File: config.mk
export PLATFORM = asap7
export DESIGN_NAME = lif_integrator_flat
export DESIGN_NICKNAME = d
export VERILOG_FILES = /design/src/rtl/lif_pkg.sv /design/src/rtl/lif_integrator_if.sv /design/src/rtl/lif_leak_timer.sv /design/src/rtl/lif_integrator.sv /design/src/flat_wrapper.sv
export SDC_FILE = /design/constraint.sdc
export NUM_CORES = 1
export LEC_CHECK = 0
export BUFFER_PORTS_ARGS = -buffer_cell BUFx4_ASAP7_75t_R
export CORE_MARGIN = 0.5
export CORE_UTILIZATION = 42
export CORNER = BC
export CTS_CLUSTER_SIZE = 16
export DETAILED_ROUTE_END_ITERATION = 10
export PLACE_DENSITY = 0.74
export REMOVE_ABC_BUFFERS = 1
export SETUP_SLACK_MARGIN = 10.0
export SLEW_MARGIN = 20
export SYNTH_ARGS = -nofsm -noshare
export SYNTH_HDL_FRONTEND = slang
export SYNTH_SLANG_ARGS = --single-unit
File: constraint.sdc
# times in ps, capacitances in fF
create_clock -name clk -period 489 [get_ports clk]
set_input_delay 48.9 -clock clk [delete_from_list [all_inputs] [get_ports clk]]
set_output_delay 48.9 -clock clk [all_outputs]
set_load 5 [all_outputs]
File: src/rtl/lif_pkg.sv
// Shared definitions for the leaky integrate-and-fire membrane stage.
//   lif_state_t : membrane stage state (integrating / refractory)
//   LIF_INC_W   : width of the per-cycle synaptic increment {carry, sum}
package lif_pkg;

   localparam int unsigned LIF_INC_W = 2;

   typedef enum logic [0:0] {
      INTEGRATE  = 1'b0,
      REFRACTORY = 1'b1
   } lif_state_t;

endpackage

File: src/rtl/lif_integrator_if.sv
// Bundle between the half-adder stage (master) and the membrane stage (slave).
//   in_valid/sum/carry : beat from upstream, held until in_ready
//   in_ready           : membrane stage accepts a beat this cycle
//   vmem               : membrane potential
//   spike              : one-cycle fire pulse
//   refrac             : high while refractory
//   spike_cnt          : spikes since reset, wraps
interface lif_integrator_if #(
   parameter int unsigned WIDTH = 8
);
   logic             in_valid;
   logic             in_ready;
   logic             sum;
   logic             carry;
   logic [WIDTH-1:0] vmem;
   logic             spike;
   logic             refrac;
   logic [15:0]      spike_cnt;

   modport master (
      output in_valid, sum, carry,
      input  in_ready, vmem, spike, refrac, spike_cnt
   );

   modport slave (
      input  in_valid, sum, carry,
      output in_ready, vmem, spike, refrac, spike_cnt
   );
endinterface

File: src/rtl/lif_leak_timer.sv
// Leak period timer: counts integrate cycles 0..LEAK_PERIOD-1 and flags the last one.
//   clk, rst_n : clock, asynchronous active-low reset
//   run        : advance the counter this cycle
//   clear      : force the counter back to 0 (wins over run)
//   tick       : high while running with the counter at LEAK_PERIOD-1
module lif_leak_timer #(
   parameter int unsigned LEAK_PERIOD = 16
) (
   input  logic clk,
   input  logic rst_n,
   input  logic run,
   input  logic clear,
   output logic tick
);

   localparam int unsigned CW = (LEAK_PERIOD > 1) ? $clog2(LEAK_PERIOD) : 1;
   localparam logic [CW-1:0] LAST = CW'(LEAK_PERIOD - 1);

   logic [CW-1:0] cnt_q, cnt_d;

   assign tick = run && (cnt_q == LAST);

   always_comb begin
      cnt_d = cnt_q;
      if (clear) begin
         cnt_d = '0;
      end else if (run) begin
         cnt_d = tick ? '0 : cnt_q + CW'(1);
      end
   end

   always_ff @(posedge clk or negedge rst_n) begin
      if (!rst_n) begin
         cnt_q <= '0;
      end else begin
         cnt_q <= cnt_d;
      end
   end

endmodule

File: src/rtl/lif_integrator.sv
// Leaky integrate-and-fire membrane stage.
// Accumulates the {carry, sum} increment into a saturating membrane register, subtracts LEAK
// every LEAK_PERIOD integrate cycles, fires a one-cycle spike at THRESH and then refuses input
// for REFRAC cycles.
//   clk, rst_n : clock, asynchronous active-low reset
//   bus        : slave side of lif_integrator_if (beat in, membrane/spike status out)
module lif_integrator
   import lif_pkg::*;
#(
   parameter int unsigned WIDTH       = 8,
   parameter int unsigned THRESH      = 200,
   parameter int unsigned LEAK        = 1,
   parameter int unsigned LEAK_PERIOD = 16,
   parameter int unsigned REFRAC      = 4
) (
   input  logic clk,
   input  logic rst_n,
   lif_integrator_if.slave bus
);

   // Two guard bits hold vmem + 3 before saturation.
   localparam int unsigned AW = WIDTH + 2;
   localparam int unsigned RW = (REFRAC > 1) ? $clog2(REFRAC) : 1;
   localparam logic [AW-1:0] VMAX     = {2'b00, {WIDTH{1'b1}}};
   localparam logic [AW-1:0] LEAK_W   = AW'(LEAK);
   localparam logic [AW-1:0] THRESH_W = AW'(THRESH);

   lif_state_t       state_q, state_d;
   logic [WIDTH-1:0] vmem_q, vmem_d;
   logic             spike_q, spike_d;
   logic [15:0]      cnt_q, cnt_d;
   logic [RW-1:0]    rcnt_q, rcnt_d;

   logic                 integrating;
   logic                 tick;
   logic                 timer_clear;
   logic [LIF_INC_W-1:0] inc;
   logic [AW-1:0]        added;
   logic [AW-1:0]        sat;
   logic [AW-1:0]        leaked;
   logic                 unused_hi;

   assign integrating = (state_q == INTEGRATE);
   assign inc         = (bus.in_valid && integrating) ? {bus.carry, bus.sum} : '0;

   // Add, saturate, then leak with a floor at zero.
   assign added  = {2'b00, vmem_q} + {{WIDTH{1'b0}}, inc};
   assign sat    = (added > VMAX) ? VMAX : added;
   assign leaked = tick ? ((sat > LEAK_W) ? sat - LEAK_W : '0) : sat;

   // Guard bits of leaked are always zero after saturation.
   assign unused_hi = ^leaked[AW-1:WIDTH];

   lif_leak_timer #(
      .LEAK_PERIOD(LEAK_PERIOD)
   ) u_leak_timer (
      .clk  (clk),
      .rst_n(rst_n),
      .run  (integrating),
      .clear(timer_clear),
      .tick (tick)
   );

   always_comb begin
      state_d     = state_q;
      vmem_d      = vmem_q;
      spike_d     = 1'b0;
      cnt_d       = cnt_q;
      rcnt_d      = rcnt_q;
      timer_clear = 1'b0;
      unique case (state_q)
         INTEGRATE: begin
            if (leaked >= THRESH_W) begin
               vmem_d      = '0;
               spike_d     = 1'b1;
               cnt_d       = cnt_q + 16'd1;
               timer_clear = 1'b1;
               rcnt_d      = RW'(REFRAC - 1);
               state_d     = REFRACTORY;
            end else begin
               vmem_d = leaked[WIDTH-1:0];
            end
         end
         REFRACTORY: begin
            vmem_d = '0;
            if (rcnt_q == '0) begin
               state_d = INTEGRATE;
            end else begin
               rcnt_d = rcnt_q - RW'(1);
            end
         end
         default: state_d = INTEGRATE;
      endcase
   end

   always_ff @(posedge clk or negedge rst_n) begin
      if (!rst_n) begin
         state_q <= INTEGRATE;
         vmem_q  <= '0;
         spike_q <= 1'b0;
         cnt_q   <= '0;
         rcnt_q  <= '0;
      end else begin
         state_q <= state_d;
         vmem_q  <= vmem_d;
         spike_q <= spike_d;
         cnt_q   <= cnt_d;
         rcnt_q  <= rcnt_d;
      end
   end

   assign bus.in_ready  = integrating;
   assign bus.refrac    = (state_q == REFRACTORY);
   assign bus.vmem      = vmem_q;
   assign bus.spike     = spike_q;
   assign bus.spike_cnt = cnt_q;

endmodule

File: src/flat_wrapper.sv
// flat-port wrapper written by rule: the top's interface ports become plain ports
module lif_integrator_flat import lif_pkg::*;
#(
   parameter int unsigned WIDTH       = 8,
   parameter int unsigned THRESH      = 200,
   parameter int unsigned LEAK        = 1,
   parameter int unsigned LEAK_PERIOD = 16,
   parameter int unsigned REFRAC      = 4
)
  (clk, rst_n, bus_in_valid, bus_sum, bus_carry, bus_in_ready, bus_vmem, bus_spike, bus_refrac, bus_spike_cnt);
  lif_integrator_if #(.WIDTH(WIDTH)) bus_i ();
  input  logic clk;
  input  logic rst_n;
  input wire logic [$bits(bus_i.in_valid)-1:0] bus_in_valid;
  input wire logic [$bits(bus_i.sum)-1:0] bus_sum;
  input wire logic [$bits(bus_i.carry)-1:0] bus_carry;
  output wire logic [$bits(bus_i.in_ready)-1:0] bus_in_ready;
  output wire logic [$bits(bus_i.vmem)-1:0] bus_vmem;
  output wire logic [$bits(bus_i.spike)-1:0] bus_spike;
  output wire logic [$bits(bus_i.refrac)-1:0] bus_refrac;
  output wire logic [$bits(bus_i.spike_cnt)-1:0] bus_spike_cnt;
  assign bus_i.in_valid = bus_in_valid;
  assign bus_i.sum = bus_sum;
  assign bus_i.carry = bus_carry;
  assign bus_in_ready = bus_i.in_ready;
  assign bus_vmem = bus_i.vmem;
  assign bus_spike = bus_i.spike;
  assign bus_refrac = bus_i.refrac;
  assign bus_spike_cnt = bus_i.spike_cnt;
  lif_integrator #(.WIDTH(WIDTH), .THRESH(THRESH), .LEAK(LEAK), .LEAK_PERIOD(LEAK_PERIOD), .REFRAC(REFRAC)) u_core (.clk(clk), .rst_n(rst_n), .bus(bus_i));
endmodule
Word-level counts from Yosys, hierarchy flattened
Index checks and enable logic that the tools add are counted.
{"block": "totals", "ff_bits": 32, "input_bits": 5, "elab_cells": 40}
{"block": "op_classes", "n_mux": 16, "reduce_logical": 5, "addsub": 5, "n_lt_le_gt_ge": 3, "bitwise": 1, "eq_ne": 4}
{"cell": "$mux W10", "count": 3}
{"cell": "$add A16 B1 Y16 const B", "count": 1}
{"cell": "$pmux W8 S2", "count": 1}
{"cell": "$mux W4", "count": 3}
{"cell": "$ge A10 B8 Y1 const B", "count": 1}
{"cell": "$gt A10 B1 Y1 const B", "count": 1}
{"cell": "$gt A10 B8 Y1 const B", "count": 1}
{"cell": "$sub A10 B1 Y10 const B", "count": 1}
{"cell": "$add A8 B2 Y9", "count": 1}
{"cell": "$mux W8", "count": 1}
{"cell": "$mux W2", "count": 3}
{"cell": "$ne A2 B2 Y1 const B", "count": 3}
{"cell": "$add A4 B1 Y4 const B", "count": 1}
{"cell": "$eq A4 B4 Y1 const B", "count": 1}
{"cell": "$pmux W2 S2", "count": 1}
{"cell": "$reduce_and A2 Y1", "count": 2}
{"cell": "$mux W1", "count": 3}
{"cell": "$logic_and A1 B1 Y1", "count": 2}
{"cell": "$logic_not A2 Y1", "count": 1}
{"cell": "$pmux W1 S2", "count": 1}
{"cell": "$sub A2 B1 Y2 const B", "count": 1}
{"cell": "$not A1 Y1", "count": 1}

Longest topological paths before layout
Gate-level depths: netlist (run 1).
{"block": "depth", "ltp_word": 13, "mapped_depth": 13}

Modules after synthesis
From an unflattened synthesis (run 1), not the netlist that was laid out.
{"block": "hier_totals", "hier_cells": 184, "area_unflattened_um2": 27.163}
{"mod": "lif_integrator", "cells_each": 163, "area_per_inst_um2": 23.911, "n_inst": 1}
{"mod": "lif_leak_timer", "cells_each": 21, "area_per_inst_um2": 3.251, "n_inst": 1}

Worst setup path before layout (run 1)
No wires, ideal clock.
{"block": "synth_path", "kind": "reg-to-reg", "startpoint": "reg u_core.state_q (netlist: u_core.bus.refrac)", "endpoint": "reg u_core.cnt_q[15] (netlist: u_core.bus.spike_cnt[15])", "arrival_time_ps": 361.9, "setup_slack_ps": 111.5, "path_stages_with_launch": 12, "cell_sequence": "DFFASRHQNx1 -> BUFx3 -> AND3x1 -> AND2x2 -> FAx1 -> AND5x1 -> AO21x1 -> AND4x2 -> NOR3x1 -> OR4x1 -> OR4x1 -> XNOR2x1"}
{"block": "synth_between", "elab_chain_cells": 11}
{"element": "start, declared", "line_no": "lif_integrator.sv:28", "source": "lif_state_t state_q, state_d;"}
{"element": "start signal, assigned", "line_no": "lif_integrator.sv:104", "source": "state_q <= state_d;"}
{"element": "$not A1 Y1 (no line) (*)"}
{"element": "$logic_and A1 B1 Y1", "line_no": "lif_integrator.sv:44", "source": "assign inc = (bus.in_valid && integrating) ? {bus.carry, bus.sum} : '0;"}
{"element": "$mux W2", "line_no": "lif_integrator.sv:44"}
{"element": "$add A8 B2 Y9", "line_no": "lif_integrator.sv:47", "source": "assign added = {2'b00, vmem_q} + {{WIDTH{1'b0}}, inc};"}
{"element": "$gt A10 B8 Y1", "line_no": "lif_integrator.sv:48", "source": "assign sat = (added > VMAX) ? VMAX : added;"}
{"element": "$mux W10", "line_no": "lif_integrator.sv:48"}
{"element": "$sub A10 B1 Y10 or $gt A10 B1 Y1 (tied branches)", "line_no": "lif_integrator.sv:49", "source": "assign leaked = tick ? ((sat > LEAK_W) ? sat - LEAK_W : '0) : sat;"}
{"element": "$mux W10 (2 in a row)", "line_no": "lif_integrator.sv:49"}
{"element": "$ge A10 B8 Y1", "line_no": "lif_integrator.sv:73", "source": "if (leaked >= THRESH_W) begin"}
{"element": "$reduce_and A2 Y1 (no line) (*)"}
{"element": "end signal, assigned", "line_no": "lif_integrator.sv:107", "source": "cnt_q <= cnt_d;"}
{"element": "end, declared", "line_no": "lif_integrator.sv:31", "source": "logic [15:0] cnt_q, cnt_d;"}
Mark *: on every way between the ends. The rest lies on a longest branch, timed or not.
A chain may end at the register's enable or synchronous reset.

Worst setup path in the final report (run 1)
{"block": "layout_path", "startpoint": "reg u_core.state_q (netlist: u_core.bus.refrac)", "endpoint": "reg u_core.cnt_q[10] (netlist: u_core.bus.spike_cnt[10])"}
The elaborated chain is that of the path after synthesis.

==> metrics.md, run 1 <==
| Metric | Value |
|---|---|
| Die Span X | `9.187 um` |
| Sequential cell area | `12.13 um2` |
| Wire length of the first global-routing pass | `839 um` |
| Combined area of all synthesized cells | `28.15 um2` |
| Num CTS Buffers | `5` |
| Critical path endpoint category | `flop` |
| Number of hold-slack violations in the final timing report | `0` |
| Endpoint of the worst-slack reg-to-reg timing path | `u_core.bus.spike_cnt[10]` |
| R2R cell count | `11` |
| Synthesis-to-finish area growth | `22.89%` |
| Max FO, Critical Path | `15` |
| Number of hold-repair buffers added at the cts stage | `0` |
| Vias per inst | `5.963` |
| Area of the core region | `65.61 um2` |
| Cell repeated most along the worst path | `OR3x1_ASAP7_75t_R` |
| Clock Skew | `3.394 ps` |
| Full die area | `84.40 um2` |
| Count of endpoints failing setup in the final report | `0` |
| Area post-placement | `33.81 um2` |
| Grt total ovfl | `0` |
| Starting utilization of the core area | `42.91%` |
| Number of placed instances with taps included | `314` |
| Part of the power in the clock network | `14.6%` |
| Post-CTS setup-driven buffer insertion count | `0` |
| Worst-case clock buffer depth | `2` |
| Crit path required time | `514 ps` |
| Cell accounting for the most synthesized area | `DFFASRHQNx1_ASAP7_75t_R` |
| Gates resized, CTS repair | `0` |
| Pin count of the biggest net entering global routing | `33` |
| Cell internal power dissipation | `0.2764 mW` |
| Routed wl M3 | `241 um` |
| Class of the tightest hold or removal check | `input port to async pin` |
| Synth Flop Type | `DFFASRHQNx1_ASAP7_75t_R` |
| Total leakage power | `20.56 nW` |
| Setup repair after global routing missed its margin | `no` |
| Setup Crit Path Kind | `flop to flop` |
| Total inserted antenna cells | `0` |
| Source-to-sink clock delay at the later pin of the worst-skew pair | `38 ps` |
| Pin slew with the least headroom to its limit | `84.04 ps` |
| Ratio of cells with drive above 1 in the final layout | `33.97%` |
| Total length of routed M4 wires | `43 um` |
| Final routed wirelength across all metal layers | `479 um` |
| Height of the chip | `9.187 um` |
| Time the worst path needs with I/O delays and setup | `398.1 ps` |
| Mean routed wirelength per cell | `1.488 um` |
| Worst path arrival time | `423 ps` |
| Clock Tree Root | `BUFx2_ASAP7_75t_R` |
| Achievable frequency | `2512 MHz` |
| Site row count | `30` |
| Cell count after synthesis | `197` |
| DPL Wire Length | `368.1 um` |
| Max_cap viols | `0` |
| Number of nets with antenna violations after routing | `0` |
| I/O pin count | `32` |
| Cell breakdown of the critical path | `AND3x1 -> AND2x2 -> FAx1 -> INVx1 -> OR5x1 -> OR4x1 -> AND4x2 -> OR3x1 -> NAND2x2 -> OR3x1 -> XNOR2x2` |
| Util after Layout | `52.73%` |
| Count of pins over their slew limit | `0` |
| Unique cell type count in the Yosys netlist | `29` |
| Reg2reg setup slack | `91 ps` |
| Multi-input combinational cell area | `13.91 um2` |
| Share of the yosys chip area belonging to registers | `43.09%` |
| Final cell count without fillers | `322` |
| Async SR Flop Fraction | `100.0%` |
| Synthesis warning total | `1` |
| Via count of the first global-routing pass | `1885` |
| Length of routed wiring on M2 | `183 um` |
| Sw Share | `39.74%` |
| Critical path launch point type | `flop` |
| Starting DRT DRC Count | `59` |
| Ratio of final minimum period to clock period | `81.40%` |
| Worst slew slack as a fraction of its limit | `73.74%` |
| Post-route cell area | `34.60 um2` |
| Fillcell total | `354` |
| First-pass iteration count of the detailed router | `2` |
| Total global-route track usage | `7.604%` |
| Cell at the slowest stage of the critical path | `FAx1_ASAP7_75t_R` |
| Clock sinks | `32` |
| R2R Path Start | `u_core.bus.refrac` |
| DRC violations left | `0` |
| PD cells | `13260 nW/um2` |
| Share of Yosys cell area claimed by the top area cell type | `43.09%` |
| Share of total power in sequential cells | `34.1%` |
| Worst ir drop on vdd | `2.231 mV` |
| Reg clk slew, reported paths | `23 ps` |
| Fin nets | `267` |
| Number of levels the H-tree was split into | `2` |
| Count of buffers from port buffering | `31` |
| Worst path max stage delay | `70 ps` |
| Combinational share of power | `51.3%` |
| Top cells by area, synth | `DFFASRHQNx1_ASAP7_75t_R 43%, XNOR2x2_ASAP7_75t_R 9.7%, INVx1_ASAP7_75t_R 5.0%` |
| Outcome | `complete, no violations` |
| Number of buffer and inverter instances along the worst setup path | `1` |
| Total Neg Setup Slack | `0 ps` |
| Post-synthesis register bit count | `32` |
| TritonCTS clock tree | `done` |
| Crit-path leading delay family | `simple AND/OR/NAND/NOR gates` |
| Avg Cell Area, Syn | `0.1429 um2` |
| Post-synth top cells | `32 x DFFASRHQNx1_ASAP7_75t_R, 32 x INVx1_ASAP7_75t_R, 17 x XNOR2x2_ASAP7_75t_R` |
| Vias | `1920` |
| Switching power summed over all nets | `0.1823 mW` |
| Final estimated routing congestion in global placement | `0.5472` |
## cell families after synthesis
logic type	synth area share, %
other	0.1554
xor gates and xnor gates	13.31
AOI/OAI and AO/OA	9.270
adders and majority gates	0.7250
buffers and inverters	7.354
and+or+nand+nor	26.10
DFF	43.09
## cell usage in the layout, fill, tap and decap left out
cell type,count
OR3x1_ASAP7_75t_R,14
INVx3_ASAP7_75t_R,1
AO22x2_ASAP7_75t_R,1
OA211x2_ASAP7_75t_R,2
BUFx8_ASAP7_75t_R,2
XOR2x2_ASAP7_75t_R,2
OR4x1_ASAP7_75t_R,9
AND4x2_ASAP7_75t_R,2
AO221x1_ASAP7_75t_R,1
BUFx4_ASAP7_75t_R,31
TIEHIx1_ASAP7_75t_R,32
AND3x1_ASAP7_75t_R,10
INVx1_ASAP7_75t_R,32
XNOR2x2_ASAP7_75t_R,17
AND2x2_ASAP7_75t_R,11
OAI21x1_ASAP7_75t_R,6
OR2x2_ASAP7_75t_R,7
OR5x1_ASAP7_75t_R,4
AND4x1_ASAP7_75t_R,1
XNOR2x1_ASAP7_75t_R,4
NOR3x1_ASAP7_75t_R,2
DFFASRHQNx1_ASAP7_75t_R,32
NAND2x2_ASAP7_75t_R,2
NOR2x1_ASAP7_75t_R,8
AND5x1_ASAP7_75t_R,1
FAx1_ASAP7_75t_R,1
BUFx2_ASAP7_75t_R,5
OA21x2_ASAP7_75t_R,5
AO21x1_ASAP7_75t_R,10
INVx2_ASAP7_75t_R,1
NAND2x1_ASAP7_75t_R,6
## how the worst max path moves through the flow
stage                                    end  slack (ps)               from  cells past startpoint
finish              u_core.bus.spike_cnt[10]          91  u_core.bus.refrac                     11
detailed placement   u_core.bus.spike_cnt[4]          94  u_core.bus.refrac                     11
floorplan            u_core.bus.spike_cnt[4]         100  u_core.bus.refrac                     11
global route         u_core.bus.spike_cnt[4]          75  u_core.bus.refrac                     11
global placement     u_core.bus.spike_cnt[4]         102  u_core.bus.refrac                     11
CTS                  u_core.bus.spike_cnt[4]          93  u_core.bus.refrac                     11
## through the flow
stage          power (mW)  setup slack [ps]  hold WS, ps
6_report           0.4587             90.94        17.83
3_5_place_dp       0.3945             94.41        43.16
2_1_floorplan      0.3430             99.67        32.00
3_3_place_gp       0.3922             102.4        42.23
5_1_grt            0.4755             75.11        17.34
4_1_cts            0.4605             93.13        18.69
## final cells by class
| type | instances | share of cell area [%] |
|---|---|---|
| well taps | 60 | 5.057 |
| tie cells | 32 | 4.046 |
| clock inverters | 1 | 0.2107 |
| repair buffers | 31 | 9.145 |
| inverters | 33 | 4.214 |
| clock buffers | 7 | 2.065 |
| multi-input cells | 126 | 40.20 |
| flip-flops and latches | 32 | 35.06 |
## metal layers
metal | share of wire, % | up-vias | track usage (%)
M3 | 50 | 124 | 14.86
M7 | 0 | - | 0
M2 | 38 | 1041 | 17.78
M6 | 0 | 0 | 0
M5 | 2.1 | 0 | 2.102
M4 | 9.0 | 20 | 2.495
M1 | - | 735 | -
## power by group through the flow
stage	combinational (mW)	clock, mW	sequential (mW)
3_3_place_gp	0.233	0	0.159
5_1_grt	0.246	0.0709	0.159
2_1_floorplan	0.187	0	0.156
3_5_place_dp	0.235	0	0.160
6_report	0.235	0.0669	0.157
4_1_cts	0.236	0.0683	0.157
## sequential cells by signal, indices dropped and copies added (netlist names)
signal,count
u_core.bus.refrac,1
u_core.bus.spike_cnt,16
u_core.bus.spike,1
u_core.u_leak_timer.cnt_q,4
u_core.bus.vmem,8
u_core.rcnt_q,2
Note: power is estimated with default switching activity, not from simulation.
==> run 2: changes to the inputs <==
- ABC_AREA: not set -> 1
- PLACE_DENSITY: 0.74 -> 0.76
- clock period: 489 -> 350 ps (I/O delays scaled with it)
==> run 2 against run 1 <==
  * Maximum frequency increased by 20%
  * Utilization increased by 1.0 points
  * Non-clock buffer count increased by 21
  * Register-to-register slack got worse by 72 ps
  * Critical endpoint is now u_core.bus.spike_cnt[0]
  * Largest cell class unchanged
  * Largest power group unchanged
==> metrics.md, run 2 <==
| Metric | Value |
|---|---|
| Outcome | `complete, no violations` |
| Most used cells in the layout excluding fill and tap cells | `40 x INVx1_ASAP7_75t_R, 32 x DFFASRHQNx1_ASAP7_75t_R, 32 x TIEHIx1_ASAP7_75t_R` |
| Total inserted antenna cells | `0 (unchanged)` |
| Synthesis warning total | `1 (unchanged)` |
| Height of the chip | `10.02 um (+9.1%)` |
| Starting utilization of the core area | `42.79% (-0.12 points)` |
| Total Neg Setup Slack | `0 ps (unchanged)` |
| Ratio of cells with drive above 1 in the final layout | `37.73% (+3.8 points)` |
| Count of pins over their slew limit | `0 (unchanged)` |
| Top cells by area, synth | `DFFASRHQNx1_ASAP7_75t_R 35%, OAI21x1_ASAP7_75t_R 9.2%, XOR2x2_ASAP7_75t_R 8.4%` |
| Cell accounting for the most synthesized area | `DFFASRHQNx1_ASAP7_75t_R` |
| Number of buffer and inverter instances along the worst setup path | `3 (+2)` |
| Fillcell total | `417 (+18%)` |
| Pin slew with the least headroom to its limit | `64.17 ps (-19.86 ps)` |
| Crit-path leading delay family | `simple AND/OR/NAND/NOR gates` |
| First-pass iteration count of the detailed router | `2 (unchanged)` |
| Cell internal power dissipation | `0.3607 mW (+31%)` |
| Share of the yosys chip area belonging to registers | `35.49% (-7.6 points)` |
| Cell at the slowest stage of the critical path | `DFFASRHQNx1_ASAP7_75t_R` |
| Crit path required time | `374 ps (-140 ps)` |
| I/O pin count | `32 (unchanged)` |
| Die Span X | `10.02 um (+9.1%)` |
| Full die area | `100.4 um2 (+19%)` |
| DRC violations left | `0 (unchanged)` |
| Util after Layout | `53.74% (+1.0 points)` |
| Commonest non-fill, non-tap cell in the layout | `INVx1_ASAP7_75t_R` |
| PD cells | `15180 nW/um2 (+15%)` |
| Number of nets with antenna violations after routing | `0 (unchanged)` |
| Clock Skew | `3.269 ps (-0.1249 ps)` |
| Ratio of final minimum period to clock period | `94.67% (+13 points)` |
| Unique cell type count in the Yosys netlist | `32 (+10%)` |
| Worst path arrival time | `356 ps (-68 ps)` |
| Share of Yosys cell area claimed by the top area cell type | `35.49% (-7.6 points)` |
| Clock sinks | `32 (unchanged)` |
| Share of total power in sequential cells | `27.8% (-6.3 points)` |
| Switching power summed over all nets | `0.2910 mW (+60%)` |
| Largest register FFs | `16 (unchanged)` |
| Final total power | `0.6518 mW (+42%)` |
| Max_cap viols | `0 (unchanged)` |
| Setup WS pre-CTS | `8.132 ps (-86.28 ps)` |
| Worst-case clock buffer depth | `2 (unchanged)` |
| Cell count after synthesis | `242 (+23%)` |
| Via count of the first global-routing pass | `2125 (+13%)` |
| Vias per inst | `5.615 (-5.8%)` |
| Clock Tree Root | `BUFx2_ASAP7_75t_R` |
| Most used standard cell by instance count after synthesis | `INVx1_ASAP7_75t_R` |
| Setup Crit Path Kind | `flop to flop` |
| Post-synthesis register bit count | `32 (unchanged)` |
| Area of the core region | `79.87 um2 (+22%)` |
| Worst path max stage delay | `50 ps (-20 ps)` |
| Final estimated routing congestion in global placement | `0.5551 (+1.4%)` |
| Achievable frequency | `3018 MHz (+20%)` |
| Synthesis-to-finish area growth | `25.60%` |
| Source-to-sink clock delay at the later pin of the worst-skew pair | `37 ps (about the same)` |
| Number of hold-slack violations in the final timing report | `0 (unchanged)` |
| Pin count of the biggest net entering global routing | `33 (unchanged)` |
| Crit path setup slack, layout | `18.65 ps (-72.28 ps)` |
| Site row count | `33 (+10%)` |
| Worst slew slack as a fraction of its limit | `79.95% (+6.2 points)` |
| Time the worst path needs with I/O delays and setup | `331.3 ps (-66.72 ps)` |
| Total global-route track usage | `6.816% (-0.79 points)` |
| Mean routed wirelength per cell | `1.355 um (-8.9%)` |
| Critical path launch point type | `flop` |
| Number of levels the H-tree was split into | `2 (unchanged)` |
| Starting DRT DRC Count | `40 (-32%)` |
| Combined area of all synthesized cells | `34.18 um2 (+21%)` |
| Final routed wirelength across all metal layers | `531 um (+11%)` |
| Count of endpoints failing setup in the final report | `0 (unchanged)` |
| Cell breakdown of the critical path | `AND3x2 -> AND2x4 -> FAx1 -> BUFx3 -> NOR2x2 -> NAND2x2 -> OAI21x1 -> NOR2x1 -> NAND2x1 -> NOR2x1 -> INVx2 -> AND4x2 -> NAND3x2 -> BUFx3 -> XOR2x2` |
| Count of buffers from port buffering | `31 (unchanged)` |
| Wire length of the first global-routing pass | `885 um (+5.5%)` |
| Worst ir drop on vdd | `5.010 mV (+120%)` |
| Synth Flop Type | `DFFASRHQNx1_ASAP7_75t_R` |
| Max FO, Critical Path | `8 (-7)` |
| Avg Cell Area, Syn | `0.1412 um2 (-1.2%)` |
| Post-synth top cells | `41 x INVx1_ASAP7_75t_R, 32 x DFFASRHQNx1_ASAP7_75t_R, 30 x NAND2x1_ASAP7_75t_R` |
| Total leakage power | `26.35 nW (+28%)` |
| Async SR Flop Fraction | `100.0% (unchanged)` |
| Critical path endpoint category | `flop` |
| Setup repair after global routing missed its margin | `yes` |
| Class of the tightest hold or removal check | `input port to async pin` |
| TritonCTS clock tree | `done` |
| Combinational share of power | `58.5% (+7.2 points)` |
| Grt total ovfl | `0 (unchanged)` |
| DPL Wire Length | `406.4 um (+10%)` |
| Fin nets | `332 (+24%)` |
| Num CTS Buffers | `5 (unchanged)` |
| Vias | `2201 (+15%)` |
| Sw Share | `44.65% (+4.9 points)` |
| Reg clk slew, reported paths | `22 ps (about the same)` |
| Part of the power in the clock network | `13.8% (-0.8 points)` |
run 2: power groups by stage:
stage | sequential [mW] | combinational (mW) | clock [mW]
after floorplan | 0.183 | 0.284 | 0
after global placement | 0.184 | 0.344 | 0
after detailed placement | 0.185 | 0.346 | 0
after CTS | 0.182 | 0.348 | 0.0907
after global routing | 0.184 | 0.396 | 0.0954
final | 0.181 | 0.381 | 0.0897
run 2: cells by family after synthesis:
logic type,share of synthesized area (%)
other cells,0.1280
xor+xnor,10.41
buf+inv,9.386
flops,35.49
compound gates,14.04
simple gates,29.95
fa+ha+maj,0.5973
run 2: worst paths after layout:
path	startpoint	endpoint	slack, ps	cells past startpoint
min in group clk	u_core.u_leak_timer.cnt_q[3]	u_core.u_leak_timer.cnt_q[3]	50	2
setup / recovery	u_core.bus.refrac	u_core.bus.spike_cnt[0]	19	15
max in group asynchronous	rst_n	u_core.bus.vmem[6]	328	1
setup reg to reg	u_core.bus.refrac	u_core.bus.spike_cnt[0]	19	15
hold / removal	rst_n	u_core.bus.spike_cnt[5]	4	1
hold reg to reg	u_core.u_leak_timer.cnt_q[3]	u_core.u_leak_timer.cnt_q[3]	50	2
run 2: repair_timing:
action,in CTS,in global routing
resized for setup,0,12
gates cloned,0,1
hold endpoints to repair,0,0
hold buffers,0,0
setup buffers,3,10
setup endpoints to repair,14,18
pin swaps,1,14
run 2: final cells by class:
class / count / area [um2] / area share (%)
clock buffer: 7 / 0.7144 / 1.664
inverter: 48 / 2.216 / 5.163
sequential: 32 / 12.13 / 28.26
timing repair buffer: 52 / 5.380 / 12.53
tie: 32 / 1.400 / 3.261
multi-input combinational: 155 / 19.16 / 44.63
tap: 66 / 1.925 / 4.484
run 2: layer usage:
metal,up-vias,routed length [um],GRT usage [%]
M4,14,32,1.637
M2,1242,205,14.96
M7,-,0,0
M1,859,-,-
M6,0,0,0
M5,0,11,1.953
M3,86,282,14.53
run 2: through the flow:
| stage | cell area (um2) | hold slack, ps | instances |
|---|---|---|---|
| global route | 42.92 | 5.297 | 392 |
| floorplan | 34.53 | 18.10 | 267 |
| CTS | 41.26 | 6.719 | 381 |
| global placement | 40.28 | 46.84 | 371 |
| detailed placement | 40.28 | 47.07 | 371 |
| finish | 42.92 | 3.601 | 392 |
==> run 3: changes to the inputs <==
- CTS_BUF_LIST: not set -> BUFx4_ASAP7_75t_R BUFx8_ASAP7_75t_R BUFx16f_ASAP7_75t_R
- SETUP_SLACK_MARGIN: 10.0 -> not set
==> run 3 against run 2 <==
  * Clock-buffer cell count unchanged
  * Hold slack got worse by 2.3 ps
  * Flip-flop and latch count unchanged
  * Via count decreased by 3.5%
  * Maximum frequency decreased by 2.2%
  * Global-route usage decreased by 0.065 points
==> metrics.md, run 3 (synthesis gave the netlist of run 2 again) <==
| Metric | Value |
|---|---|
| Final estimated routing congestion in global placement | `0.5551 (unchanged)` |
| Area post-placement | `40.28 um2 (unchanged)` |
| Critical path launch point type | `flop` |
| Clock sinks | `32 (unchanged)` |
| Ratio of cells with drive above 1 in the final layout | `34.49% (-3.2 points)` |
| Number of nets with antenna violations after routing | `0 (unchanged)` |
| Total leakage power | `24.79 nW (-5.9%)` |
| Wire length of the first global-routing pass | `878 um (-0.79%)` |
| Ratio of final minimum period to clock period | `96.77% (+2.1 points)` |
| Reg clk slew, reported paths | `15 ps (-7 ps)` |
| Class of the tightest hold or removal check | `input port to async pin` |
| Max FO, Critical Path | `14 (+6)` |
| Post-route cell area | `41.68 um2 (-2.9%)` |
| Most used cells in the layout excluding fill and tap cells | `40 x INVx1_ASAP7_75t_R, 36 x BUFx4_ASAP7_75t_R, 32 x DFFASRHQNx1_ASAP7_75t_R, 32 x TIEHIx1_ASAP7_75t_R, 30 x NAND2x1_ASAP7_75t_R` |
| First-pass iteration count of the detailed router | `2 (unchanged)` |
| Starting DRT DRC Count | `48 (+20%)` |
| Vias per inst | `5.563 (-0.93%)` |
| TritonCTS clock tree | `done` |
| Count of endpoints failing setup in the final report | `0 (unchanged)` |
| R2R cell count | `16 (+1)` |
| Total inserted antenna cells | `0 (unchanged)` |
| Num CTS Buffers | `5 (unchanged)` |
| Outcome | `complete, no violations` |
| Vias | `2125 (-3.5%)` |
| Synthesis-to-finish area growth | `21.97%` |
| Pin slew with the least headroom to its limit | `65.57 ps (+1.401 ps)` |
| Count of pins over their slew limit | `0 (unchanged)` |
| Time the worst path needs with I/O delays and setup | `338.7 ps (+7.332 ps)` |
| Clock Skew | `2.214 ps (-1.055 ps)` |
| Max_cap viols | `0 (unchanged)` |
| Final routed wirelength across all metal layers | `503 um (-5.3%)` |
| Number of hold-slack violations in the final timing report | `0 (unchanged)` |
| Crit path required time | `377 ps (+3 ps)` |
| Worst slew slack as a fraction of its limit | `79.51% (-0.44 points)` |
| Worst path arrival time | `365 ps (+10 ps)` |
| Mean routed wirelength per cell | `1.317 um (-2.8%)` |
| Clock Tree Root | `BUFx4_ASAP7_75t_R` |
| Site row count | `33 (unchanged)` |
| Area of the core region | `79.87 um2 (unchanged)` |
| Fin nets | `322 (-3.0%)` |
| Full die area | `100.4 um2 (unchanged)` |
| Setup Crit Path Kind | `flop to flop` |
| Achievable frequency | `2953 MHz (-2.2%)` |
| I/O pin count | `32 (unchanged)` |
| Commonest non-fill, non-tap cell in the layout | `INVx1_ASAP7_75t_R` |
| Number of hold-repair buffers added at the cts stage | `0 (unchanged)` |
| Via count of the first global-routing pass | `2124 (-0.047%)` |
| Source-to-sink clock delay at the later pin of the worst-skew pair | `40 ps (+3 ps)` |
| Pin count of the biggest net entering global routing | `33 (unchanged)` |
| Starting utilization of the core area | `42.79% (unchanged)` |
| PD cells | `15190 nW/um2 (about the same)` |
| R2R Path Start | `u_core.bus.refrac` |
| Worst ir drop on vdd | `4.530 mV (-9.6%)` |
| DRC violations left | `0 (unchanged)` |
| Final total power | `0.6332 mW (-2.8%)` |
| Total global-route track usage | `6.751% (-0.065 points)` |
| Die Span X | `10.02 um (unchanged)` |
| DPL Wire Length | `406.4 um (unchanged)` |
| Worst-case clock buffer depth | `2 (unchanged)` |
| Setup repair after global routing missed its margin | `no` |
| Grt total ovfl | `0 (unchanged)` |
| Count of buffers from port buffering | `31 (unchanged)` |
| Endpoint of the worst-slack reg-to-reg timing path | `u_core.bus.spike_cnt[2]` |
| Reg2reg setup slack | `11 ps (-7 ps)` |
| Critical path endpoint category | `flop` |
| Height of the chip | `10.02 um (unchanged)` |
| Number of levels the H-tree was split into | `2 (unchanged)` |
| Largest register FFs | `16 (unchanged)` |
[run 3: cell count changes in the layout (fill, tap and decap cells not counted)]
cell | before | now
BUFx3_ASAP7_75t_R | 16 | 8
BUFx2_ASAP7_75t_R | 5 | 0
BUFx4_ASAP7_75t_R | 31 | 36
BUFx6f_ASAP7_75t_R | 3 | 0
NAND2x1_ASAP7_75t_R | 27 | 30
NAND2x2_ASAP7_75t_R | 16 | 13
AND2x2_ASAP7_75t_R | 4 | 5
AND2x4_ASAP7_75t_R | 1 | 0
BUFx4f_ASAP7_75t_R | 1 | 2
NAND3x1_ASAP7_75t_R | 5 | 6
NAND3x2_ASAP7_75t_R | 3 | 2
[run 3: worst max path at each step]
| stage | from | end | slack (ps) |
|---|---|---|---|
| 2_1_floorplan | u_core.bus.refrac | u_core.bus.spike_cnt[0] | -108 |
| 3_3_place_gp | bus_in_valid | u_core.bus.spike_cnt[2] | 10 |
| 3_5_place_dp | bus_in_valid | u_core.bus.spike_cnt[2] | 8 |
| 4_1_cts | u_core.bus.refrac | u_core.bus.spike_cnt[2] | 5 |
| 5_1_grt | u_core.bus.refrac | u_core.bus.spike_cnt[14] | 0.001 |
| 6_report | u_core.bus.refrac | u_core.bus.spike_cnt[2] | 11 |
[run 3: layout make-up]
class	count	area, um2
well taps	66	1.925
tie cells	32	1.400
clock buffers	7	0.8602
repair buffers	42	4.359
inverters	48	2.216
flip-flops and latches	32	12.13
fillers	416	38.19
multi-input cells	155	18.79
[run 3: per-layer routing]
layer | vias up | wire, um | global-route usage [%]
M7 | - | 0 | 0
M6 | 0 | 0 | 0
M5 | 0 | 10 | 1.953
M4 | 14 | 32 | 1.637
M3 | 85 | 269 | 14.31
M2 | 1187 | 191 | 14.89
M1 | 839 | - | -
[run 3: what timing repair did]
| action | in CTS | in global routing |
|---|---|---|
| hold endpoints to repair | 0 | 0 |
| setup buffers | 0 | 4 |
| endpoints found under the setup margin | 0 | 14 |
| gates resized for setup | 0 | 4 |
[run 3: where the power goes]
part           leakage (nW)  internal (mW)  switching [mW]  total (mW)
Sequential             3.37          0.143          0.0388       0.182
Clock                 0.685         0.0597          0.0447       0.104
Combinational          20.7          0.152           0.195       0.347
Total                  24.8          0.355           0.278       0.633
[run 3: worst max-delay path, cell delays in order, from the launching register on]
cell                     delay [ps]
DFFASRHQNx1_ASAP7_75t_R          49
AND3x2_ASAP7_75t_R               28
AND2x2_ASAP7_75t_R               17
FAx1_ASAP7_75t_R                 12
BUFx3_ASAP7_75t_R                22
XOR2x2_ASAP7_75t_R               31
INVx2_ASAP7_75t_R                 9
NAND2x1_ASAP7_75t_R              14
NOR2x1_ASAP7_75t_R               13
NAND3x1_ASAP7_75t_R              19
INVx2_ASAP7_75t_R                 8
OAI21x1_ASAP7_75t_R              16
NAND2x2_ASAP7_75t_R              12
NAND3x2_ASAP7_75t_R              26
BUFx12f_ASAP7_75t_R              23
NAND2x1_ASAP7_75t_R              11
OAI21x1_ASAP7_75t_R               7
[run 3: metrics by stage]
step	setup slack (ps)	cells	hold WS (ps)	setup TNS, ps	util [%]
after global placement	10.18	371	46.84	0	50.44
after global routing	0.001416	382	4.861	0	52.19
after floorplan	-108.1	267	18.10	-2168	-
after CTS	5.287	378	5.153	0	51.52
after detailed placement	8.132	371	47.07	0	50.44
final	11.32	382	1.334	0	52.19
